Note: the PDK is modified. The flow below ran on ASAP7 with modified .lib files, in which the cells' delays, pin capacitances and power were randomly rescaled. The results are therefore not those of the original ASAP7. The other PDK files (.lef, .gds, wire RC) are unchanged.

$ cat config.mk
export PLATFORM = asap7
export DESIGN_NAME = bnn_seq_classifier
export DESIGN_NICKNAME = d
export VERILOG_FILES = /design/src/rtl/bnn_pkg.sv /design/src/rtl/bnn_neuron_lane.sv /design/src/rtl/bnn_seq_classifier.sv
export SDC_FILE = /design/constraint.sdc
export NUM_CORES = 1
export LEC_CHECK = 0
export BC_NLDM_LIB_FILES = /design/modified/asap7sc7p5t_AO_RVT_FF_nldm_211120.lib /design/modified/asap7sc7p5t_INVBUF_RVT_FF_nldm_220122.lib /design/modified/asap7sc7p5t_OA_RVT_FF_nldm_211120.lib /design/modified/asap7sc7p5t_SIMPLE_RVT_FF_nldm_211120.lib /design/modified/asap7sc7p5t_SEQ_RVT_FF_nldm_220123.lib
export BUFFER_PORTS_ARGS = -buffer_cell BUFx2_ASAP7_75t_R
export CAP_MARGIN = 0
export CORE_MARGIN = 1.5
export CORE_UTILIZATION = 29
export CORNER = BC
export DETAILED_ROUTE_END_ITERATION = 10
export PLACE_DENSITY = 0.56
export SLEW_MARGIN = 20
export SYNTH_ARGS = -nofsm -noshare
export SYNTH_HDL_FRONTEND = slang
export SYNTH_SLANG_ARGS = --single-unit
$ cat constraint.sdc
# times in ps, capacitances in fF
create_clock -name clk -period 2210 [get_ports clk]
set_clock_uncertainty 5 [all_clocks]
set_input_delay 442 -clock clk [delete_from_list [all_inputs] [get_ports clk]]
set_output_delay 442 -clock clk [all_outputs]
set_load 1 [all_outputs]
$ cat src/rtl/bnn_pkg.sv
// Shared definitions for the sequential BNN classifier: FSM state encoding
// and width helpers used by the top level and the neuron lane.
package bnn_pkg;

  typedef enum logic [1:0] {
    ST_IDLE   = 2'd0,
    ST_HIDDEN = 2'd1,
    ST_ARGMAX = 2'd2,
    ST_DONE   = 2'd3
  } bnn_state_e;

  // Signed +/-feature sum: one sign bit on top of the worst-case magnitude.
  function automatic int sum_bits(input int feat_cnt, input int feat_bits);
    return feat_bits + $clog2(feat_cnt) + 1;
  endfunction

  // Unsigned class score, counts 0..hidden_cnt.
  function automatic int score_bits(input int hidden_cnt);
    return $clog2(hidden_cnt + 1);
  endfunction

  // Index into n items, never narrower than one bit.
  function automatic int idx_bits(input int n);
    return (n > 1) ? $clog2(n) : 1;
  endfunction

endpackage

$ cat src/rtl/bnn_neuron_lane.sv
// One binary hidden neuron: signed sum of +/-features selected by a weight
// row, fired when the sum is non-negative (a sum of exactly zero fires).
module bnn_neuron_lane
  import bnn_pkg::*;
#(
  parameter int FEAT_CNT  = 16,
  parameter int FEAT_BITS = 4
) (
  input  logic [FEAT_CNT*FEAT_BITS-1:0] features,
  input  logic [FEAT_CNT-1:0]           weights,
  output logic                          fire
);

  localparam int SUM_W = sum_bits(FEAT_CNT, FEAT_BITS);

  logic signed [SUM_W-1:0] sum;

  // Accumulate each feature with the sign its weight bit selects.
  always_comb begin
    sum = '0;
    for (int f = 0; f < FEAT_CNT; f++) begin
      if (weights[f]) sum = sum + SUM_W'(features[f*FEAT_BITS +: FEAT_BITS]);
      else            sum = sum - SUM_W'(features[f*FEAT_BITS +: FEAT_BITS]);
    end
    fire = ~sum[SUM_W-1];
  end

endmodule

$ cat src/rtl/bnn_seq_classifier.sv
// Sequential BNN classifier: LANES hidden neurons per cycle feed XNOR-popcount
// class scores, then a one-class-per-cycle argmax picks the winner.
// Optional feature macro BNN_SCORE_TAP_EN adds the max_score output.
//
// Handshake: a transfer happens on a rising edge where valid && ready are both
// high; valid holds its data until then, and ready never depends on valid.
module bnn_seq_classifier
  import bnn_pkg::*;
#(
  parameter int FEAT_CNT   = 16,
  parameter int FEAT_BITS  = 4,
  parameter int HIDDEN_CNT = 40,
  parameter int CLASS_CNT  = 10,
  parameter int LANES      = 4,
  parameter logic [HIDDEN_CNT*FEAT_CNT-1:0]  W0 = '0,
  parameter logic [CLASS_CNT*HIDDEN_CNT-1:0] W1 = '0
) (
  input  logic                              clk,
  input  logic                              rst_n,
  input  logic                              in_valid,
  output logic                              in_ready,
  input  logic [FEAT_CNT*FEAT_BITS-1:0]     features,
  output logic                              out_valid,
  input  logic                              out_ready,
  output logic [idx_bits(CLASS_CNT)-1:0]    prediction
`ifdef BNN_SCORE_TAP_EN
  ,
  output logic [score_bits(HIDDEN_CNT)-1:0] max_score
`endif
);

  localparam int NB    = (HIDDEN_CNT + LANES - 1) / LANES;
  localparam int CNT_W = idx_bits(NB);
  localparam int ROWS  = 2 ** CNT_W;
  localparam int SC_W  = score_bits(HIDDEN_CNT);
  localparam int IDX_W = idx_bits(CLASS_CNT);

  bnn_state_e                    state;
  logic [FEAT_CNT*FEAT_BITS-1:0] feat_q;
  logic [CNT_W-1:0]              chunk_cnt;
  logic [IDX_W-1:0]              cls_cnt;
  logic [SC_W-1:0]               scores [CLASS_CNT];
  logic [SC_W-1:0]               best_score;
  logic [IDX_W-1:0]              best_idx;

  logic [LANES-1:0]                 lane_fire;
  logic [LANES-1:0]                 lane_live;
  logic [LANES-1:0][CLASS_CNT-1:0]  lane_cls;
  logic [SC_W-1:0]                  inc [CLASS_CNT];
  logic                             take;
  logic [SC_W-1:0]                  nxt_score;
  logic [IDX_W-1:0]                 nxt_idx;

  // Per lane, a constant table over chunks holds the W0 row, the W1 column
  // and a live flag; the chunk counter picks the current entry. Padding
  // lanes past HIDDEN_CNT are marked dead and contribute nothing.
  for (genvar l = 0; l < LANES; l++) begin : g_lane
    logic [ROWS-1:0][FEAT_CNT-1:0]  rows;
    logic [ROWS-1:0][CLASS_CNT-1:0] cols;
    logic [ROWS-1:0]                live;

    for (genvar k = 0; k < ROWS; k++) begin : g_row
      localparam int H = k * LANES + l;
      if (H < HIDDEN_CNT) begin : g_real
        assign rows[k] = W0[H*FEAT_CNT +: FEAT_CNT];
        assign live[k] = 1'b1;
        for (genvar c = 0; c < CLASS_CNT; c++) begin : g_col
          assign cols[k][c] = W1[c*HIDDEN_CNT + H];
        end
      end else begin : g_pad
        assign rows[k] = '0;
        assign live[k] = 1'b0;
        assign cols[k] = '0;
      end
    end

    bnn_neuron_lane #(
      .FEAT_CNT (FEAT_CNT),
      .FEAT_BITS(FEAT_BITS)
    ) u_lane (
      .features(feat_q),
      .weights (rows[chunk_cnt]),
      .fire    (lane_fire[l])
    );

    assign lane_live[l] = live[chunk_cnt];
    assign lane_cls[l]  = cols[chunk_cnt];
  end

  // Per-class XNOR popcount over the live lanes of the current chunk.
  always_comb begin
    for (int c = 0; c < CLASS_CNT; c++) begin
      inc[c] = '0;
      for (int l = 0; l < LANES; l++) begin
        if (lane_live[l] && (lane_cls[l][c] == lane_fire[l])) inc[c] = inc[c] + SC_W'(1);
      end
    end
  end

  // Argmax step: strict greater-than keeps the lowest index on ties.
  always_comb begin
    take      = scores[cls_cnt] > best_score;
    nxt_score = take ? scores[cls_cnt] : best_score;
    nxt_idx   = take ? cls_cnt : best_idx;
  end

  // Control FSM with registered handshake outputs, scores and result.
  always_ff @(posedge clk or negedge rst_n) begin
    if (!rst_n) begin
      state      <= ST_IDLE;
      in_ready   <= 1'b1;
      out_valid  <= 1'b0;
      prediction <= '0;
      feat_q     <= '0;
      chunk_cnt  <= '0;
      cls_cnt    <= '0;
      best_score <= '0;
      best_idx   <= '0;
      for (int c = 0; c < CLASS_CNT; c++) scores[c] <= '0;
`ifdef BNN_SCORE_TAP_EN
      max_score  <= '0;
`endif
    end else begin
      case (state)
        ST_IDLE: begin
          if (in_valid && in_ready) begin
            feat_q    <= features;
            chunk_cnt <= '0;
            for (int c = 0; c < CLASS_CNT; c++) scores[c] <= '0;
            in_ready  <= 1'b0;
            state     <= ST_HIDDEN;
          end else if (!in_ready) begin
            // First IDLE cycle after a result handoff: ready rises one cycle late.
            in_ready <= 1'b1;
          end
        end
        ST_HIDDEN: begin
          for (int c = 0; c < CLASS_CNT; c++) scores[c] <= scores[c] + inc[c];
          if (chunk_cnt == CNT_W'(NB - 1)) begin
            chunk_cnt  <= '0;
            cls_cnt    <= '0;
            best_score <= '0;
            best_idx   <= '0;
            state      <= ST_ARGMAX;
          end else begin
            chunk_cnt <= chunk_cnt + CNT_W'(1);
          end
        end
        ST_ARGMAX: begin
          best_score <= nxt_score;
          best_idx   <= nxt_idx;
          if (cls_cnt == IDX_W'(CLASS_CNT - 1)) begin
            prediction <= nxt_idx;
`ifdef BNN_SCORE_TAP_EN
            max_score  <= nxt_score;
`endif
            out_valid  <= 1'b1;
            state      <= ST_DONE;
          end else begin
            cls_cnt <= cls_cnt + IDX_W'(1);
          end
        end
        ST_DONE: begin
          if (out_ready) begin
            out_valid <= 1'b0;
            state     <= ST_IDLE;
          end
        end
        default: state <= ST_IDLE;
      endcase
    end
  end

endmodule

$ cat asap7_excerpts/config.mk
# From asap7/config.mk (excerpt)
# A value set with ?= is a default, which the design's own settings replace.
export DONT_USE_CELLS          = *x1p*_ASAP7* *xp*_ASAP7*
export DONT_USE_CELLS          += SDF* ICG*
export MIN_ROUTING_LAYER       ?= M2
export MIN_CLK_ROUTING_LAYER   ?= M4
export MAX_ROUTING_LAYER       ?= M7
$ cat asap7_excerpts/tech.lef
# From asap7/lef/asap7_tech_1x_201209.lef (excerpt)
LAYER M2
  TYPE ROUTING ;
  DIRECTION HORIZONTAL ;
  WIDTH 0.018 ;
  PITCH 0.045 0.036 ;
END M2
LAYER M3
  TYPE ROUTING ;
  DIRECTION VERTICAL ;
  PITCH 0.036 ;
  WIDTH 0.018 ;
END M3
LAYER M4
  TYPE ROUTING ;
  DIRECTION HORIZONTAL ;
  PITCH 0.048 ;
  WIDTH 0.024 ;
END M4
LAYER M5
  TYPE ROUTING ;
  DIRECTION VERTICAL ;
  PITCH 0.048 ;
  WIDTH 0.024 ;
END M5
LAYER M6
  TYPE ROUTING ;
  DIRECTION HORIZONTAL ;
  PITCH 0.064 ;
  WIDTH 0.032 ;
END M6
LAYER M7
  TYPE ROUTING ;
  DIRECTION VERTICAL ;
  PITCH 0.064 ;
  WIDTH 0.032 ;
  TYPE ROUTING ;
  DIRECTION VERTICAL ;
END M7
# From asap7/lef/asap7sc7p5t_28_R_1x_220121a.lef (excerpt)
SITE asap7sc7p5t
  CLASS CORE ;
  SIZE 0.054 BY 0.270 ;
END asap7sc7p5t
$ cat asap7_excerpts/setRC.tcl
# From asap7/setRC.tcl (excerpt)
# kohm/um and fF/um, for estimates until the routed wires are extracted.
set_layer_rc -layer M2 -resistance 4.62311E-02 -capacitance 1.84542E-01
set_layer_rc -layer M3 -resistance 3.63251E-02 -capacitance 1.53955E-01
set_layer_rc -layer M4 -resistance 2.03083E-02 -capacitance 1.89434E-01
set_layer_rc -layer M5 -resistance 1.93005E-02 -capacitance 1.71593E-01
set_layer_rc -layer M6 -resistance 1.18619E-02 -capacitance 1.76146E-01
set_layer_rc -layer M7 -resistance 1.25311E-02 -capacitance 1.47030E-01
set_wire_rc -signal -resistance 3.23151E-02 -capacitance 1.73323E-01
set_wire_rc -clock -resistance 5.13971E-02 -capacitance 1.44549E-01
$ cat asap7_excerpts/modified/cells.lib
/* Modified .lib (not the original ASAP7 values) */
/* Excerpt of the modified library that the flow read. It holds, for a selection of cell families,
   the type with the most total area after synthesis of run 1. It also covers part of the worst
   setup path after layout of run 1. Delay tables are given for some arcs of that path, cut to the
   rows and columns near its slews and loads. Where several tables fit an arc's edges, the slowest
   sets its delay; tables that set no delay on this path are left out. The other tables are samples,
   cut to their first index points. All files have the units and conditions of the first. Everything
   else is left out. */
/* /design/modified/asap7sc7p5t_AO_RVT_FF_nldm_211120.lib (modified) */
library (asap7sc7p5t_AO_RVT_FF_nldm_211120) {
  delay_model : table_lookup;
  capacitive_load_unit (1,ff);
  leakage_power_unit : "1pW";
  time_unit : "1ps";
  voltage_unit : "1V";
  nom_voltage : 0.77;
  lu_table_template (delay_template_7x7_x1) {
    variable_1 : input_net_transition;
    variable_2 : total_output_net_capacitance;
  }
  power_lut_template (power_template_7x7_x1) {
    variable_1 : input_transition_time;
    variable_2 : total_output_net_capacitance;
  }
  cell (AO21x1_ASAP7_75t_R) {
    area : 0.08748;
    leakage_power () {
      value : 44.2882;
    }
    pin (Y) {
      direction : output;
      function : "(A1 * A2) + (B)";
      max_capacitance : 46.08;
      timing () {
        related_pin : "A1";
        timing_sense : positive_unate;
        timing_type : combinational;
        cell_rise (delay_template_7x7_x1) {
          index_1 ("5, 10");
          index_2 ("0.72, 1.44");
          values ( \
            "12.9208, 15.3044", \
            "13.8408, 16.2283" \
          );
        }
      }
      internal_power () {
        related_pin : "B";
        when : "(!A1 * !A2)";
        rise_power (power_template_7x7_x1) {
          index_1 ("5, 10");
          index_2 ("0.72, 1.44, 2.88");
          values ( \
            "0.171897, 0.179984, 0.186997", \
            "0.163643, 0.170298, 0.177556" \
          );
        }
      }
    }
    pin (A1) {
      direction : input;
      capacitance : 0.657208;
    }
    pin (A2) {
      direction : input;
      capacitance : 0.672223;
    }
    pin (B) {
      direction : input;
      capacitance : 0.672531;
    }
  }
}
/* /design/modified/asap7sc7p5t_INVBUF_RVT_FF_nldm_220122.lib (modified) */
library (asap7sc7p5t_INVBUF_RVT_FF_nldm_211120) {
  lu_table_template (delay_template_7x7_x1) {
    variable_1 : input_net_transition;
    variable_2 : total_output_net_capacitance;
  }
  cell (BUFx2_ASAP7_75t_R) {
    area : 0.0729;
    leakage_power () {
      value : 56.5361;
    }
    pin (Y) {
      direction : output;
      function : "A";
      max_capacitance : 92.16;
      timing () {
        related_pin : "A";
        timing_sense : positive_unate;
        timing_type : combinational;
        cell_rise (delay_template_7x7_x1) {
          index_1 ("5, 10, 20");
          index_2 ("1.44, 2.88, 5.76");
          values ( \
            "11.293, 13.3283, 16.9373", \
            "12.65, 14.6801, 18.2912", \
            "15.0548, 17.0722, 20.6742" \
          );
        }
      }
    }
    pin (A) {
      direction : input;
      capacitance : 0.657828;
    }
  }
  cell (INVx1_ASAP7_75t_R) {
    area : 0.04374;
    leakage_power () {
      value : 24.136;
    }
    pin (Y) {
      direction : output;
      function : "!A";
      max_capacitance : 46.08;
      timing () {
        related_pin : "A";
        timing_sense : negative_unate;
        timing_type : combinational;
        cell_fall (delay_template_7x7_x1) {
          index_1 ("40, 80, 160");
          index_2 ("1.44, 2.88");
          values ( \
            "14.839, 21.3115", \
            "18.8385, 27.3839", \
            "23.4896, 34.9557" \
          );
        }
      }
    }
    pin (A) {
      direction : input;
      capacitance : 0.635856;
    }
  }
}
/* /design/modified/asap7sc7p5t_OA_RVT_FF_nldm_211120.lib (modified) */
library (asap7sc7p5t_OA_RVT_FF_nldm_211120) {
  lu_table_template (delay_template_7x7_x1) {
    variable_1 : input_net_transition;
    variable_2 : total_output_net_capacitance;
  }
  cell (OA211x2_ASAP7_75t_R) {
    area : 0.11664;
    leakage_power () {
      value : 72.5142;
    }
    pin (Y) {
      direction : output;
      function : "(A1 * B * C) + (A2 * B * C)";
      max_capacitance : 92.16;
      timing () {
        related_pin : "B";
        timing_sense : positive_unate;
        timing_type : combinational;
        when : "(A1 * !A2 * C)";
        cell_rise (delay_template_7x7_x1) {
          index_1 ("10, 20");
          index_2 ("1.44, 2.88");
          values ( \
            "23.5253, 26.7428", \
            "25.9166, 29.1347" \
          );
        }
      }
    }
    pin (A1) {
      direction : input;
      capacitance : 0.671046;
    }
    pin (A2) {
      direction : input;
      capacitance : 0.70732;
    }
    pin (B) {
      direction : input;
      capacitance : 0.541901;
    }
    pin (C) {
      direction : input;
      capacitance : 0.554604;
    }
  }
}
/* /design/modified/asap7sc7p5t_SIMPLE_RVT_FF_nldm_211120.lib (modified) */
library (asap7sc7p5t_SIMPLE_RVT_FF_nldm_250407) {
  lu_table_template (delay_template_7x7) {
    variable_1 : input_net_transition;
    variable_2 : total_output_net_capacitance;
  }
  power_lut_template (power_template_7x7) {
    variable_1 : input_transition_time;
    variable_2 : total_output_net_capacitance;
  }
  cell (AND2x2_ASAP7_75t_R) {
    area : 0.08748;
    cell_leakage_power : 50.2642;
    leakage_power () {
      value : 50.2642;
    }
    pin (Y) {
      direction : output;
      function : "(A * B)";
      max_capacitance : 92.16;
    }
    pin (A) {
      direction : input;
      capacitance : 0.701253;
    }
    pin (B) {
      direction : input;
      capacitance : 0.715494;
    }
  }
  cell (AND5x1_ASAP7_75t_R) {
    area : 0.11664;
    pin (Y) {
      direction : output;
      function : "(A * B * C * D * E)";
      max_capacitance : 368.64;
      timing () {
        related_pin : "E";
        timing_sense : positive_unate;
        timing_type : combinational;
        cell_rise (delay_template_7x7) {
          index_1 ("5, 10");
          index_2 ("5.76, 11.52, 23.04");
          values ( \
            "57.5329, 78.6973, 119.226", \
            "58.3833, 79.5457, 120.084" \
          );
        }
      }
    }
    pin (A) {
      direction : input;
      capacitance : 0.701568;
    }
    pin (B) {
      direction : input;
      capacitance : 0.646088;
    }
    pin (C) {
      direction : input;
      capacitance : 0.644336;
    }
    pin (D) {
      direction : input;
      capacitance : 0.643937;
    }
    pin (E) {
      direction : input;
      capacitance : 0.694902;
    }
  }
  cell (FAx1_ASAP7_75t_R) {
    area : 0.20412;
    cell_leakage_power : 82.8951;
    leakage_power () {
      value : 82.8951;
    }
    pin (CON) {
      direction : output;
      function : "(!A * !B) + (!A * !CI) + (!B * !CI)";
      max_capacitance : 46.08;
      timing () {
        related_pin : "B";
        timing_sense : negative_unate;
        timing_type : combinational;
        when : "(A * !CI)";
        cell_fall (delay_template_7x7) {
          index_1 ("20, 40");
          index_2 ("0.72, 1.44, 2.88, 5.76");
          values ( \
            "26.6702, 31.6702, 41.3369, 60.2246", \
            "33.3869, 39.8548, 50.9485, 70.1188" \
          );
        }
      }
      internal_power () {
        related_pin : "CI";
        rise_power (power_template_7x7) {
          index_1 ("5, 10, 20");
          index_2 ("0.72, 1.44, 2.88");
          values ( \
            "0.6089, 0.613093, 0.616182", \
            "0.599939, 0.606515, 0.612195", \
            "0.58584, 0.595431, 0.604735" \
          );
        }
      }
    }
    pin (SN) {
      direction : output;
      function : "(A * B * !CI) + (A * !B * CI) + (!A * B * CI) + (!A * !B * !CI)";
      max_capacitance : 46.08;
    }
    pin (A) {
      direction : input;
      capacitance : 1.98198;
    }
    pin (B) {
      direction : input;
      capacitance : 2.17472;
    }
    pin (CI) {
      direction : input;
      capacitance : 1.60175;
    }
  }
  cell (NAND2x1_ASAP7_75t_R) {
    area : 0.08748;
    cell_leakage_power : 40.8928;
    leakage_power () {
      value : 40.8928;
    }
    pin (Y) {
      direction : output;
      function : "(!A) + (!B)";
      max_capacitance : 46.08;
      timing () {
        related_pin : "A";
        timing_sense : negative_unate;
        timing_type : combinational;
        cell_rise (delay_template_7x7) {
          index_1 ("5, 10, 20");
          index_2 ("0.72, 1.44");
          values ( \
            "7.13454, 8.97662", \
            "8.64246, 10.4955", \
            "11.3108, 13.5156" \
          );
        }
      }
    }
    pin (A) {
      direction : input;
      capacitance : 1.17609;
    }
    pin (B) {
      direction : input;
      capacitance : 1.1778;
    }
  }
  cell (NOR2x1_ASAP7_75t_R) {
    area : 0.08748;
    cell_leakage_power : 26.6063;
    leakage_power () {
      value : 26.6063;
    }
    pin (Y) {
      direction : output;
      function : "(!A * !B)";
      max_capacitance : 46.08;
      timing () {
        related_pin : "B";
        timing_sense : negative_unate;
        timing_type : combinational;
        cell_rise (delay_template_7x7) {
          index_1 ("40, 80, 160");
          index_2 ("0.72, 1.44, 2.88");
          values ( \
            "17.346, 22.8098, 31.615", \
            "22.0338, 29.1872, 40.8115", \
            "28.3611, 37.6497, 52.6783" \
          );
        }
      }
    }
    pin (A) {
      direction : input;
      capacitance : 0.99139;
    }
    pin (B) {
      direction : input;
      capacitance : 1.00481;
    }
  }
  cell (OR3x1_ASAP7_75t_R) {
    area : 0.08748;
    cell_leakage_power : 39.3156;
    leakage_power () {
      value : 39.3156;
    }
    pin (Y) {
      direction : output;
      function : "(A) + (B) + (C)";
      max_capacitance : 46.08;
      timing () {
        related_pin : "C";
        timing_sense : positive_unate;
        timing_type : combinational;
        cell_fall (delay_template_7x7) {
          index_1 ("5, 10, 20, 40");
          index_2 ("0.72, 1.44, 2.88");
          values ( \
            "21.3279, 24.1004, 28.7005", \
            "22.2831, 25.0545, 29.6533", \
            "24.122, 26.8807, 31.4817", \
            "26.8772, 29.7269, 34.4607" \
          );
        }
      }
    }
    pin (A) {
      direction : input;
      capacitance : 0.77136;
    }
    pin (B) {
      direction : input;
      capacitance : 0.723561;
    }
    pin (C) {
      direction : input;
      capacitance : 0.762596;
    }
  }
  cell (TIEHIx1_ASAP7_75t_R) {
    area : 0.04374;
    cell_leakage_power : 0.432423;
    leakage_power () {
      value : 0.432423;
    }
    pin (H) {
      direction : output;
      function : "1";
    }
  }
  cell (XNOR2x2_ASAP7_75t_R) {
    area : 0.16038;
    cell_leakage_power : 140.472;
    leakage_power () {
      value : 140.472;
    }
    pin (Y) {
      direction : output;
      function : "(A * B) + (!A * !B)";
      max_capacitance : 92.16;
      timing () {
        related_pin : "A";
        timing_sense : negative_unate;
        timing_type : combinational;
        when : "!B";
        cell_fall (delay_template_7x7) {
          index_1 ("40, 80");
          index_2 ("1.44, 2.88");
          values ( \
            "37.7695, 40.8485", \
            "43.1104, 46.1828" \
          );
        }
      }
    }
    pin (A) {
      direction : input;
      capacitance : 1.42856;
    }
    pin (B) {
      direction : input;
      capacitance : 1.33893;
    }
  }
}
/* /design/modified/asap7sc7p5t_SEQ_RVT_FF_nldm_220123.lib (modified) */
library (asap7sc7p5t_SEQ_RVT_FF_nldm_220123) {
  lu_table_template (delay_template_7x7) {
    variable_1 : input_net_transition;
    variable_2 : total_output_net_capacitance;
  }
  power_lut_template (passive_power_template_7x1) {
    variable_1 : input_transition_time;
  }
  cell (DFFASRHQNx1_ASAP7_75t_R) {
    area : 0.37908;
    leakage_power () {
      value : 131.563;
    }
    pin (QN) {
      direction : output;
      function : "IQN";
      max_capacitance : 46.08;
      timing () {
        related_pin : "CLK";
        timing_sense : non_unate;
        timing_type : rising_edge;
        cell_rise (delay_template_7x7) {
          index_1 ("10, 20");
          index_2 ("5.76, 11.52");
          values ( \
            "62.6852, 80.6702", \
            "65.6399, 83.6182" \
          );
        }
      }
    }
    pin (CLK) {
      direction : input;
      capacitance : 0.447805;
      internal_power () {
        when : "(!D * !RESETN * !SETN * !QN)";
        rise_power (passive_power_template_7x1) {
          index_1 ("5, 10, 20");
          values ( \
            "0.498405, 0.491193, 0.484208" \
          );
        }
      }
    }
    pin (D) {
      direction : input;
      capacitance : 0.554852;
    }
    pin (RESETN) {
      direction : input;
      capacitance : 0.714589;
    }
    pin (SETN) {
      direction : input;
      capacitance : 1.03637;
    }
    ff (IQN,IQNN) {
      clear : "!SETN";
      clocked_on : "CLK";
      next_state : "!D";
      preset : "!RESETN";
    }
  }
}
Results with the modified .lib:
* Cells and area after synthesis of run 1, for the excerpt's cell types
Instances and area:
- DFFASRHQNx1 | count 150, area of all instances 56.862 um2
- AO21x1 | count 103, area of all instances 9.010 um2
- FAx1 | count 39, area of all instances 7.961 um2
- NOR2x1 | count 65, area of all instances 5.686 um2
- INVx1 | count 121, area of all instances 5.293 um2
- AND2x2 | count 59, area of all instances 5.161 um2
- NAND2x1 | count 53, area of all instances 4.636 um2
- OA211x2 | count 38, area of all instances 4.432 um2
- OR3x1 | count 42, area of all instances 3.674 um2
- XNOR2x2 | count 21, area of all instances 3.368 um2
- BUFx2 | count 43, area of all instances 3.135 um2
- AND5x1 | count 9, area of all instances 1.050 um2
- TIEHIx1 | count 1, area of all instances 0.044 um2
- other types (23) | count 144, area of all instances 16.213 um2
- all cells | count 888, area of all instances 126.525 um2

* Slew, load and delay along the final worst setup path of run 1
With extracted wires. A load is pins plus wire; the timer also models wire resistance, so a delay can differ from the table's value at that load.
Launch: path kind flip-flop to flip-flop, launch clock arrival 57.3 ps
Arcs:
- DFFASRHQNx1 | pins CLK to QN, edge in and out rise to rise, input wire delay 0.0 ps, input slew 10.5 ps, output load 6.66 fF, arc delay 65.5 ps
- XNOR2x2 | pins A to Y, edge in and out rise to fall, input wire delay 0.4 ps, input slew 54.6 ps, output load 2.25 fF, arc delay 41.4 ps
- FAx1 | pins B to CON, edge in and out fall to rise, input wire delay 0.1 ps, input slew 13.9 ps, output load 1.65 fF, arc delay 36.3 ps
- FAx1 | pins CI to SN, edge in and out rise to fall, input wire delay 0.1 ps, input slew 55.9 ps, output load 2.32 fF, arc delay 98.3 ps
- INVx1 | pins A to Y, edge in and out fall to rise, input wire delay 0.3 ps, input slew 83.1 ps, output load 2.22 fF, arc delay 29.0 ps
- FAx1 | pins B to CON, edge in and out rise to fall, input wire delay 0.1 ps, input slew 36.3 ps, output load 1.65 fF, arc delay 39.9 ps
- FAx1 | pins CON to SN, edge in and out fall to rise, input wire delay 0.0 ps, input slew 62.5 ps, output load 2.41 fF, arc delay 49.3 ps
- INVx1 | pins A to Y, edge in and out rise to fall, input wire delay 0.4 ps, input slew 96.9 ps, output load 2.42 fF, arc delay 25.9 ps
- FAx1 | pins B to CON, edge in and out fall to rise, input wire delay 0.2 ps, input slew 35.5 ps, output load 1.76 fF, arc delay 47.8 ps
- FAx1 | pins CON to SN, edge in and out rise to fall, input wire delay 0.0 ps, input slew 73.1 ps, output load 0.79 fF, arc delay 27.8 ps
- INVx1 | pins A to Y, edge in and out fall to rise, input wire delay 0.1 ps, input slew 50.2 ps, output load 2.21 fF, arc delay 23.1 ps
- FAx1 | pins B to SN, edge in and out rise to fall, input wire delay 0.1 ps, input slew 28.8 ps, output load 2.39 fF, arc delay 87.2 ps
- (+14 left out)
- FAx1 | pins B to CON, edge in and out fall to rise, input wire delay 0.4 ps, input slew 91.2 ps, output load 1.08 fF, arc delay 58.7 ps
- FAx1 | pins CON to SN, edge in and out rise to fall, input wire delay 0.0 ps, input slew 72.6 ps, output load 0.76 fF, arc delay 27.3 ps
- INVx1 | pins A to Y, edge in and out fall to rise, input wire delay 0.1 ps, input slew 51.3 ps, output load 2.27 fF, arc delay 23.6 ps
- FAx1 | pins B to CON, edge in and out rise to fall, input wire delay 0.1 ps, input slew 29.5 ps, output load 1.07 fF, arc delay 32.6 ps
- NOR2x1 | pins B to Y, edge in and out fall to rise, input wire delay 0.0 ps, input slew 56.6 ps, output load 0.69 fF, arc delay 19.0 ps
- AND5x1 | pins D to Y, edge in and out rise to rise, input wire delay 0.0 ps, input slew 24.7 ps, output load 0.66 fF, arc delay 41.8 ps
- OA211x2 | pins B to Y, edge in and out rise to rise, input wire delay 0.1 ps, input slew 16.4 ps, output load 0.79 fF, arc delay 23.6 ps
- AND5x1 | pins E to Y, edge in and out rise to rise, input wire delay 0.1 ps, input slew 9.3 ps, output load 1.11 fF, arc delay 41.2 ps
- AND4x2 | pins D to Y, edge in and out rise to rise, input wire delay 0.1 ps, input slew 18.9 ps, output load 15.91 fF, arc delay 64.9 ps
- NOR2x2 | pins B to Y, edge in and out rise to fall, input wire delay 6.0 ps, input slew 80.9 ps, output load 14.37 fF, arc delay 61.5 ps
- AND5x1 | pins D to Y, edge in and out fall to fall, input wire delay 4.7 ps, input slew 85.6 ps, output load 0.80 fF, arc delay 47.8 ps
- OR3x1 | pins C to Y, edge in and out fall to fall, input wire delay 0.1 ps, input slew 11.8 ps, output load 0.72 fF, arc delay 22.6 ps
End of the path: data arrival time 2002.4 ps, data required time 2255.2 ps, slack 252.8 ps

Results with the modified .lib:
==> flow_summary_export.csv, run 1 <==
group,metric,value,unit
outcome,run_status,"complete, no violations",
sta,relSlewSlack,0.294,
global_routing,grt_usage,0.0552,
critical_path,endpoint,"scores[11]$_DFFE_PN0P_",
floorplanning,floorplan.initialDensity,0.296,
critical_path,reg2reg_from,"feat_q[0]$_DFFE_PN0P_",
synthesis,synth_ff_type,"DFFASRHQNx1",
route,detail_route.first_pass.iterations,3,
synthesis,sequential_fraction_of_the_synthesis_area,0.449,
place,dpl.hpwl,1.80,mm
floorplanning,top_level_ports,74,
cts,cts_post_setup_buffers_inserted,0,
floorplanning,core_area,428,µm²
global_routing,first_global_vias,7538,
route,routed_via_count,8454,
critical_path,worstSetupEndpointType,"register",
cts,clockBufferDepth,2,
route,final_antenna_net_count,0,
critical_path,critical_path.max_stage_delay,115,ps
cts,cts-buffers-inserted,17,
worst_hold_path,min_from,"prediction[0]$_DFFE_PN0P_",
sta,report.final.setup_viol,0,
route,wirelength,2.58,mm
route,route.layer.m2.wl,1.10,mm
cts,clockRootBuffer,"BUFx4",
synthesis,netlist.area_leader.share,0.449,
sta,rsz0062_at_grt,"false",
synthesis,ys.warnings.count,1,
sta,finalHoldViolations,0,
synthesis,synthesis.area,127,µm²
cts,clock_sink_count,150,
place,final_wtd_congestion,0.550,
critical_path,worstPathMaxFanout,16,
cts,cts-hold-fix-buffers,0,
sta,min_period_over_period,0.886,
sta,worst_path_setup_slack_after_routing,253,ps
cells_and_area,area_growth,14.3,%
critical_path,critPathKind,"register to register",
sta,fin_setup_tns,0,ps
floorplanning,die_y,23.9,µm
cells_and_area,final_core_util,0.338,
global_routing,grt_start_max_net_pins,93,
sta,layout_min_cycle_time,1957,ps
critical_path,worst_path_most_repeated_cell,"FAx1",
route,detail_route.iter0.violations,242,
cells_and_area,nFillCells,2019,
synthesis,ys_async_sr_fraction,1.00,
route,remaining_drc_errors,0,
route,wirelength_per_cell,2.06,µm
synthesis,synthesis.instances,888,
synthesis,number_of_distinct_standard_cells_referenced_by_the_synthesized_netlist,36,
cts,cts_tree,"done",
cts,clk-insertion-delay-late,59,ps
critical_path,worstReg2RegEnd,"scores[11]$_DFFE_PN0P_",
cts,htree_num_levels,4,
synthesis,ys_seq_elements,150,
synthesis,ys_top_cells_by_area,"DFFASRHQNx1 45%, AO21x1 7.1%, FAx1 6.3%",
synthesis,cell_accounting_for_the_most_synthesized_area,"DFFASRHQNx1",
synthesis,avgSynthCellArea,0.142,µm²
critical_path,reg2regPathDepth,31,
critical_path,critPathLaunch,"feat_q[0]$_DFFE_PN0P_",
global_routing,grt_first_pass_wirelength,4.04,mm
critical_path,critical_path.slowest_cell,"FAx1",
critical_path,timing.critical_path.arrival,2002,ps
sta,maxClockFrequency,511,MHz
cells_and_area,antennaDiodeCount,0,
critical_path,crit_required,2255,ps
route,dr_wl_m4,224,µm
run,max-cap-violations,0,
place,port-buffer-count,73,
cells_and_area,layout.nets,1191,
floorplanning,die_area,571,µm²
route,viasPerCell,6.77,
critical_path,kind_of_start_point_of_the_critical_path,"register",
cts,total_of_cells_resized_after_clock_tree_synthesis,0,
route,routed-wl-m3,1.22,mm
sta,max_slew.worst_pin.slew,226,ps
sta,whs,37.8,ps
floorplanning,die_x,23.9,µm
sta,timing.final.max_slew_violations,0,
floorplanning,rows,76,
place,placement.setup.worst_slack,244,ps
critical_path,r2r_slack,253,ps
cells_and_area,final_layout_size_suffix_gt1_frac,0.250,
global_routing,grt_overflow_total,0,
worst_hold_path,hold_class,"register to register",
cts,clk_pin_slew_worst_paths,12,ps
-- layout by cell type, fill, tap and decap left out, types with 3 or more instances in the layout --
cell / instances
FAx1: 39
AND4x1: 15
BUFx2: 72
NAND2x1: 53
TIEHIx1: 150
XNOR2x2: 21
OR3x1: 42
INVx3: 3
MAJx2: 3
AND5x1: 9
AND2x2: 59
NOR2x2: 3
XNOR2x1: 3
OR2x2: 6
OA21x2: 20
AND3x1: 18
BUFx5: 4
INVx1: 121
AOI21x1: 11
BUFx3: 6
AND3x2: 3
AO21x1: 103
BUFx4f: 3
XOR2x2: 5
OAI21x1: 17
DFFASRHQNx1: 150
BUFx10: 16
OR4x1: 7
OAI22x1: 5
NOR2x1: 65
OA211x2: 38
AO32x1: 10
-- cell type report --
cell class	count	area, µm²	area share
Inverter	121	5.29	0.0366
Tap cell	152	4.43	0.0307
Multi-Input combinational cell	566	60.4	0.417
Tie cell	150	6.56	0.0454
Sequential cell	150	56.9	0.393
Timing Repair Buffer	78	5.77	0.0399
Clock inverter	6	0.496	0.00343
Clock buffer	26	4.83	0.0334
-- registers in the layout, summed over array words and instances (netlist names) --
register	count
chunk_cnt	4
best_idx	4
prediction	4
state	2
cls_cnt	4
in_ready	1
feat_q	64
out_valid	1
best_score	6
scores	60
-- cell families (layout without fill, tap and decap cells) --
kind of cell | after synthesis | after routing | synth area share
AOI/OAI and AO/OA | 210 | 210 | 0.170
xor gates and xnor gates | 29 | 29 | 0.0371
adders and majority gates | 42 | 42 | 0.0660
buffers and inverters | 171 | 231 | 0.0733
DFF | 150 | 150 | 0.449
other | 1 | 150 | 0.000346
and+or+nand+nor | 285 | 285 | 0.204
-- per-layer routing --
| layer | part of all wire | vias to the layer above | global-route usage |
|---|---|---|---|
| M7 | 0 | - | 0 |
| M5 | 0.014 | 0 | 0.0106 |
| M1 | - | 3095 | - |
| M3 | 0.47 | 411 | 0.104 |
| M4 | 0.087 | 34 | 0.0183 |
| M2 | 0.43 | 4914 | 0.138 |
| M6 | 0 | 0 | 0 |
-- critical path: cells and delay by family, from the launching register on --
| kind | cells | cell delay, ps |
|---|---|---|
| xor gates and xnor gates | 1 | 41 |
| adders and majority gates | 16 | 1356 |
| DFF | 1 | 65 |
| AOI/OAI and AO/OA | 1 | 24 |
| buffers and inverters | 6 | 145 |
| and+or+nand+nor | 7 | 299 |
-- stage by stage --
stage               cells  cell area (µm²)
detailed placement   1217              139
CTS                  1249              145
global placement     1217              139
global route         1249              145
floorplan            1037              133
finish               1249              145
-- cells in the mapped netlist (4+ instances only) --
| library cell | count |
|---|---|
| BUFx6f | 4 |
| DFFASRHQNx1 | 150 |
| FAx1 | 39 |
| AND2x2 | 59 |
| OR3x1 | 42 |
| OR2x2 | 6 |
| OAI21x1 | 17 |
| AND5x1 | 9 |
| XOR2x2 | 5 |
| BUFx2 | 43 |
| INVx1 | 121 |
| XNOR2x2 | 21 |
| AO32x1 | 10 |
| OA21x2 | 20 |
| OAI22x1 | 5 |
| NAND2x1 | 53 |
| AOI21x1 | 11 |
| OR4x1 | 7 |
| AND4x1 | 16 |
| NOR2x1 | 65 |
| AO21x1 | 103 |
| OA211x2 | 38 |
| AND3x1 | 18 |
-- worst min path at each step --
| stage | depth (start not counted) | to |
|---|---|---|
| 4_1_cts | 1 | prediction[3]$_DFFE_PN0P_ |
| 2_1_floorplan | 1 | prediction[0]$_DFFE_PN0P_ |
| 3_3_place_gp | 1 | prediction[3]$_DFFE_PN0P_ |
| 6_report | 1 | prediction[0]$_DFFE_PN0P_ |
| 5_1_grt | 1 | best_idx[1]$_DFFE_PN0P_ |
| 3_5_place_dp | 1 | prediction[3]$_DFFE_PN0P_ |
Power of run 1 is not shown: default switching activity piles up to over one toggle a cycle in this logic, so the estimate is an artifact.
==> inputs of run 2 (changes only) <==
--- a/config.mk
+++ b/config.mk
@@ -8,6 +8,7 @@
 export BC_NLDM_LIB_FILES = /design/modified/asap7sc7p5t_AO_RVT_FF_nldm_211120.lib /design/modified/asap7sc7p5t_INVBUF_RVT_FF_nldm_220122.lib /design/modified/asap7sc7p5t_OA_RVT_FF_nldm_211120.lib /design/modified/asap7sc7p5t_SIMPLE_RVT_FF_nldm_211120.lib /design/modified/asap7sc7p5t_SEQ_RVT_FF_nldm_220123.lib
 export BUFFER_PORTS_ARGS = -buffer_cell BUFx2_ASAP7_75t_R
 export CAP_MARGIN = 0
+export CORE_ASPECT_RATIO = 1.25
 export CORE_MARGIN = 1.5
 export CORE_UTILIZATION = 29
 export CORNER = BC
Results with the modified .lib:
==> run 2 against run 1 <==
Non-clock buffer count unchanged. Cell count increased by 1.5%. Sequential share of layout area decreased by 0.67 points. First-iteration DRC count decreased by 2.1%. Cell area increased by 1.7%. Core utilization increased by 0.20 points. Largest cell class unchanged. Highest routed layer unchanged.
==> flow_summary_export.csv, run 2 (same netlist as run 1, synthesis figures left out) <==
group,metric,value,unit
outcome,run_status,"complete, no violations",
cts,cts_tree,"done",
route,wirelength,2.50,mm
cells_and_area,antennaDiodeCount,0,
critical_path,crit_required,2241,ps
global_routing,first_global_vias,7765,
floorplanning,floorplan.initialDensity,0.292,
cts,cts_post_setup_buffers_inserted,0,
route,routed-wl-m3,1.28,mm
route,detail_route.iter0.violations,237,
critical_path,critical_path.slowest_cell,"FAx1",
sta,rsz0062_at_grt,"false",
place,placement.setup.worst_slack,241,ps
cts,cts-buffers-inserted,17,
route,final_antenna_net_count,0,
critical_path,critPathKind,"register to register",
cells_and_area,layout.cells.most_common_list,"150 x DFFASRHQNx1, 150 x TIEHIx1, 122 x INVx1",
route,detail_route.first_pass.iterations,3,
floorplanning,die_area,571,µm²
cells_and_area,largest_register_ff_count,64,
worst_hold_path,min_from,"prediction[3]$_DFFE_PN0P_",
sta,maxClockFrequency,513,MHz
critical_path,worst_path_most_repeated_cell,"FAx1",
cts,cts-hold-fix-buffers,0,
sta,finalHoldViolations,0,
global_routing,grt_overflow_total,0,
critical_path,worstReg2RegEnd,"scores[21]$_DFFE_PN0P_",
critical_path,reg2reg_from,"feat_q[0]$_DFFE_PN0P_",
sta,timing.final.max_slew_violations,0,
critical_path,timing.critical_path.arrival,1980,ps
sta,min_period_over_period,0.882,
floorplanning,die_x,21.7,µm
global_routing,grt_first_pass_wirelength,4.08,mm
route,routed_via_count,8203,
floorplanning,die_y,26.4,µm
place,dpl.hpwl,1.80,mm
cells_and_area,layout.nets,1191,
cells_and_area,area_growth,16.3,%
critical_path,r2r_slack,261,ps
cts,clockBufferDepth,2,
route,remaining_drc_errors,0,
run,max-cap-violations,0,
cts,clock_sink_count,150,
worst_hold_path,hold_class,"register to register",
sta,max_slew.worst_pin.slew,223,ps
cts,clk-insertion-delay-late,57,ps
cts,clk_pin_slew_worst_paths,9,ps
cts,clockRootBuffer,"BUFx8",
critical_path,critical_path.max_stage_delay,112,ps
place,final_wtd_congestion,0.537,
worst_hold_path,worstHoldPathCells,1,
route,route.layer.m2.wl,1.00,mm
floorplanning,rows,86,
critical_path,kind_of_start_point_of_the_critical_path,"register",
floorplanning,top_level_ports,74,
global_routing,grt_start_max_net_pins,113,
sta,relSlewSlack,0.303,
worst_hold_path,worst_hold_path.endpoint,"prediction[3]$_DFFE_PN0P_",
global_routing,grt_usage,0.0546,
cells_and_area,final_layout_size_suffix_gt1_frac,0.248,
critical_path,reg2regPathDepth,31,
route,viasPerCell,6.47,
floorplanning,core_area,433,µm²
cells_and_area,largest_registers,"feat_q: 64 flops, scores: 60 flops, best_score: 6 flops",
route,wirelength_per_cell,1.97,µm
sta,worst_path_setup_slack_after_routing,261,ps
critical_path,worstSetupEndpointType,"register",
cells_and_area,registers.top_by_ff_count,"feat_q",
cts,htree_num_levels,4,
place,port-buffer-count,73,
sta,layout_min_cycle_time,1949,ps
critical_path,worstPathMaxFanout,22,
cts,total_of_cells_resized_after_clock_tree_synthesis,0,
route,dr_wl_m4,176,µm
sta,fin_setup_tns,0,ps
sta,report.final.setup_viol,0,
## run 2: cell types whose count changed in the layout (fill, tap and decap cells not counted), sizes merged
cell	before	now
CKINVDC	0	1
INV	127	133
BUF	104	96
## run 2: cell type report
type	instances	area, µm²
clock inverters	13	1.33
multi-input cells	566	60.4
inverters	121	5.29
tie cells	150	6.56
well taps	172	5.02
flip-flops and latches	150	56.9
clock buffers	18	5.63
fillers	2064	285
repair buffers	78	6.07
## run 2: worst max-delay path by stage
stage	start	endpoint	slack (ps)	cells after the start
6_report	feat_q[0]$_DFFE_PN0P_	scores[21]$_DFFE_PN0P_	261	31
4_1_cts	feat_q[0]$_DFFE_PN0P_	scores[21]$_DFFE_PN0P_	230	31
3_5_place_dp	feat_q[0]$_DFFE_PN0P_	scores[33]$_DFFE_PN0P_	241	31
3_3_place_gp	feat_q[0]$_DFFE_PN0P_	scores[4]$_DFFE_PN0P_	244	31
2_1_floorplan	feat_q[1]$_DFFE_PN0P_	scores[14]$_DFFE_PN0P_	440	33
5_1_grt	feat_q[0]$_DFFE_PN0P_	scores[21]$_DFFE_PN0P_	156	31
## run 2: metal layers
layer,up-vias,track usage,part of all wire
M1,3089,-,-
M2,4730,0.123,0.40
M3,348,0.112,0.51
M4,36,0.0176,0.070
M5,0,0.0132,0.018
M6,0,0,0
M7,-,0,0
## run 2: metrics by stage
stage / hold WS, ps / cell area (µm²) / std cells / utilization
after detailed placement: 38.1 / 140 / 1236 / 0.323
after CTS: 38.3 / 147 / 1267 / 0.339
after global placement: 37.8 / 140 / 1236 / 0.323
after floorplan: 36.5 / 133 / 1037 / -
after global routing: 39.5 / 147 / 1268 / 0.340
final: 38.2 / 147 / 1268 / 0.340
## run 2: critical path: cells and delay by family (launching register included)
| family | cells | cell delay [ps] |
|---|---|---|
| flip-flops | 1 | 65 |
| XOR/XNOR | 1 | 41 |
| AND/OR/NAND/NOR | 7 | 277 |
| AO/OA/AOI/OAI | 1 | 24 |
| adder cells (fa/ha/maj) | 16 | 1349 |
| buffers and inverters | 6 | 144 |
Power of run 2 is left out for the same reason.
==> inputs of run 3 (changes only) <==
--- a/config.mk
+++ b/config.mk
@@ -13,7 +13,7 @@
 export CORE_UTILIZATION = 29
 export CORNER = BC
 export DETAILED_ROUTE_END_ITERATION = 10
-export PLACE_DENSITY = 0.56
+export PLACE_DENSITY = 0.5
 export SLEW_MARGIN = 20
 export SYNTH_ARGS = -nofsm -noshare
 export SYNTH_HDL_FRONTEND = slang
==> constraint.sdc (replaced) <==
# times in ps, capacitances in fF
create_clock -name clk -period 2210 [get_ports clk]
set_clock_uncertainty 5 [all_clocks]
set_input_delay 442 -clock clk [delete_from_list [all_inputs] [get_ports clk]]
set_output_delay 442 -clock clk [all_outputs]
set_load 0.5 [all_outputs]
Results with the modified .lib:
==> run 3 against run 2 <==
Cell area about the same. Routed wire length is 5.8% higher. Fmax increased by 0.18%. Cell count did not move. Hold slack lost 0.24 ps. Setup slack better by 3.5 ps. Critical path depth is the same. Flip-flop and latch count stayed put. Via count about the same. Register-to-register slack improved by 4 ps. Global-route usage increased by 0.30 points. First-iteration DRC count is 27% lower. Critical endpoint is now scores[23]$_DFFE_PN0P_. Highest routed layer unchanged.
==> flow_summary_export.csv, run 3 (same netlist as run 1, synthesis figures left out) <==
group,metric,value,unit
global_routing,grt_overflow_total,0,
place,place_inst,1236,
place,dpl.hpwl,1.88,mm
cells_and_area,largest_registers,"feat_q: 64 flops, scores: 60 flops, best_score: 6 flops",
cells_and_area,layout.nets,1191,
route,route.layer.m2.wl,1.05,mm
cts,cts_post_setup_buffers_inserted,0,
route,wirelength_per_cell,2.09,µm
worst_hold_path,worst_hold_path.endpoint,"prediction[3]$_DFFE_PN0P_",
critical_path,timing.critical_path.arrival,1987,ps
critical_path,critPathKind,"register to register",
floorplanning,floorplan.initialDensity,0.292,
cells_and_area,total_area_of_sequential_cells,56.9,µm²
floorplanning,die_x,21.7,µm
sta,max_slew.worst_pin.slew,181,ps
critical_path,critical_path.slowest_cell,"FAx1",
critical_path,crit_required,2251,ps
floorplanning,die_area,571,µm²
sta,timing.final.max_slew_violations,0,
cts,clk_pin_slew_worst_paths,8,ps
route,detail_route.first_pass.iterations,4,
route,wirelength,2.65,mm
cells_and_area,layout.cells.most_common_list,"150 x DFFASRHQNx1, 150 x TIEHIx1, 121 x INVx1",
floorplanning,core_area,433,µm²
route,routed_via_count,8208,
cells_and_area,final_layout_size_suffix_gt1_frac,0.249,
worst_hold_path,worstHoldPathCells,1,
run,max-cap-violations,0,
sta,min_period_over_period,0.881,
global_routing,grt_first_pass_wirelength,4.21,mm
cts,cts_tree,"done",
route,viasPerCell,6.47,
cts,clock_sink_count,150,
cells_and_area,final-instance-count-excl-fill,1268,
route,dr_wl_m4,173,µm
place,final_wtd_congestion,0.539,
route,remaining_drc_errors,0,
sta,rsz0062_at_grt,"false",
sta,maxClockFrequency,514,MHz
route,routed-wl-m3,1.38,mm
cells_and_area,multi_input_area,60.4,µm²
place,port-buffer-count,73,
critical_path,worstSetupEndpointType,"register",
cts,cts-buffers-inserted,17,
cts,htree_num_levels,4,
outcome,run_status,"complete, no violations",
cells_and_area,largest_register_ff_count,64,
global_routing,grt_start_max_net_pins,113,
critical_path,r2r_slack,264,ps
sta,worst_path_setup_slack_after_routing,264,ps
critical_path,kind_of_start_point_of_the_critical_path,"register",
cts,clk-insertion-delay-late,57,ps
sta,report.final.setup_viol,0,
critical_path,critical_path.max_stage_delay,136,ps
cells_and_area,registers.top_by_ff_count,"feat_q",
floorplanning,top_level_ports,74,
cells_and_area,antennaDiodeCount,0,
critical_path,worstPathMaxFanout,16,
sta,fin_setup_tns,0,ps
critical_path,worst_path_most_repeated_cell,"FAx1",
critical_path,reg2regPathDepth,31,
sta,relSlewSlack,0.433,
floorplanning,die_y,26.4,µm
cells_and_area,area_growth,16.2,%
critical_path,worstReg2RegEnd,"scores[23]$_DFFE_PN0P_",
cells_and_area,nFillCells,2116,
cts,total_of_cells_resized_after_clock_tree_synthesis,0,
floorplanning,rows,86,
cts,clockRootBuffer,"BUFx8",
worst_hold_path,hold_class,"register to register",
place,placement.setup.worst_slack,241,ps
cts,cts-hold-fix-buffers,0,
cts,clockBufferDepth,2,
sta,layout_min_cycle_time,1946,ps
sta,finalHoldViolations,0,
route,final_antenna_net_count,0,
global_routing,first_global_vias,7738,
global_routing,grt_usage,0.0575,
critical_path,reg2reg_from,"feat_q[0]$_DFFE_PN0P_",
worst_hold_path,min_from,"prediction[3]$_DFFE_PN0P_",
route,detail_route.iter0.violations,174,
run 3: routing by layer:
metal	up-vias	global-route usage	share of wire
M7	-	0	0
M5	0	0.0134	0.016
M4	41	0.0206	0.065
M1	3092	-	-
M6	0	0	0
M2	4800	0.125	0.39
M3	275	0.121	0.52
run 3: area by class of cell:
type	instances	share of cell area
Sequential cell	150	0.387
Inverter	121	0.0360
Clock inverter	7	0.00406
Tie cell	150	0.0446
Tap cell	172	0.0341
Multi-Input combinational cell	566	0.410
Timing Repair Buffer	78	0.0412
Clock buffer	24	0.0430
run 3: stage by stage:
step	hold slack, ps	instance area, µm²	utilization
2_1_floorplan	36.5	133	-
3_3_place_gp	37.8	140	0.323
3_5_place_dp	38.2	140	0.323
4_1_cts	38.4	147	0.339
5_1_grt	39.7	147	0.340
6_report	37.9	147	0.340
run 3: how the worst max path moves through the flow:
stage                     depth (start not counted)  slack, ps                     end                  start
after floorplan                                  33        440  scores[14]$_DFFE_PN0P_  feat_q[1]$_DFFE_PN0P_
after global placement                           31        249   scores[4]$_DFFE_PN0P_  feat_q[0]$_DFFE_PN0P_
after detailed placement                         31        241   scores[4]$_DFFE_PN0P_  feat_q[0]$_DFFE_PN0P_
after CTS                                        31        231  scores[33]$_DFFE_PN0P_  feat_q[0]$_DFFE_PN0P_
after global routing                             31        140  scores[23]$_DFFE_PN0P_  feat_q[0]$_DFFE_PN0P_
final                                            31        264  scores[23]$_DFFE_PN0P_  feat_q[0]$_DFFE_PN0P_
run 3: worst max-delay path: cells and delay by family (launching register included):
| family | cells | cell delay (ps) |
|---|---|---|
| and+or+nand+nor | 7 | 302 |
| xor gates and xnor gates | 1 | 41 |
| buffers and inverters | 6 | 126 |
| AOI/OAI and AO/OA | 1 | 23 |
| adders and majority gates | 16 | 1358 |
| DFF | 1 | 65 |
Power of run 3 is left out for the same reason.
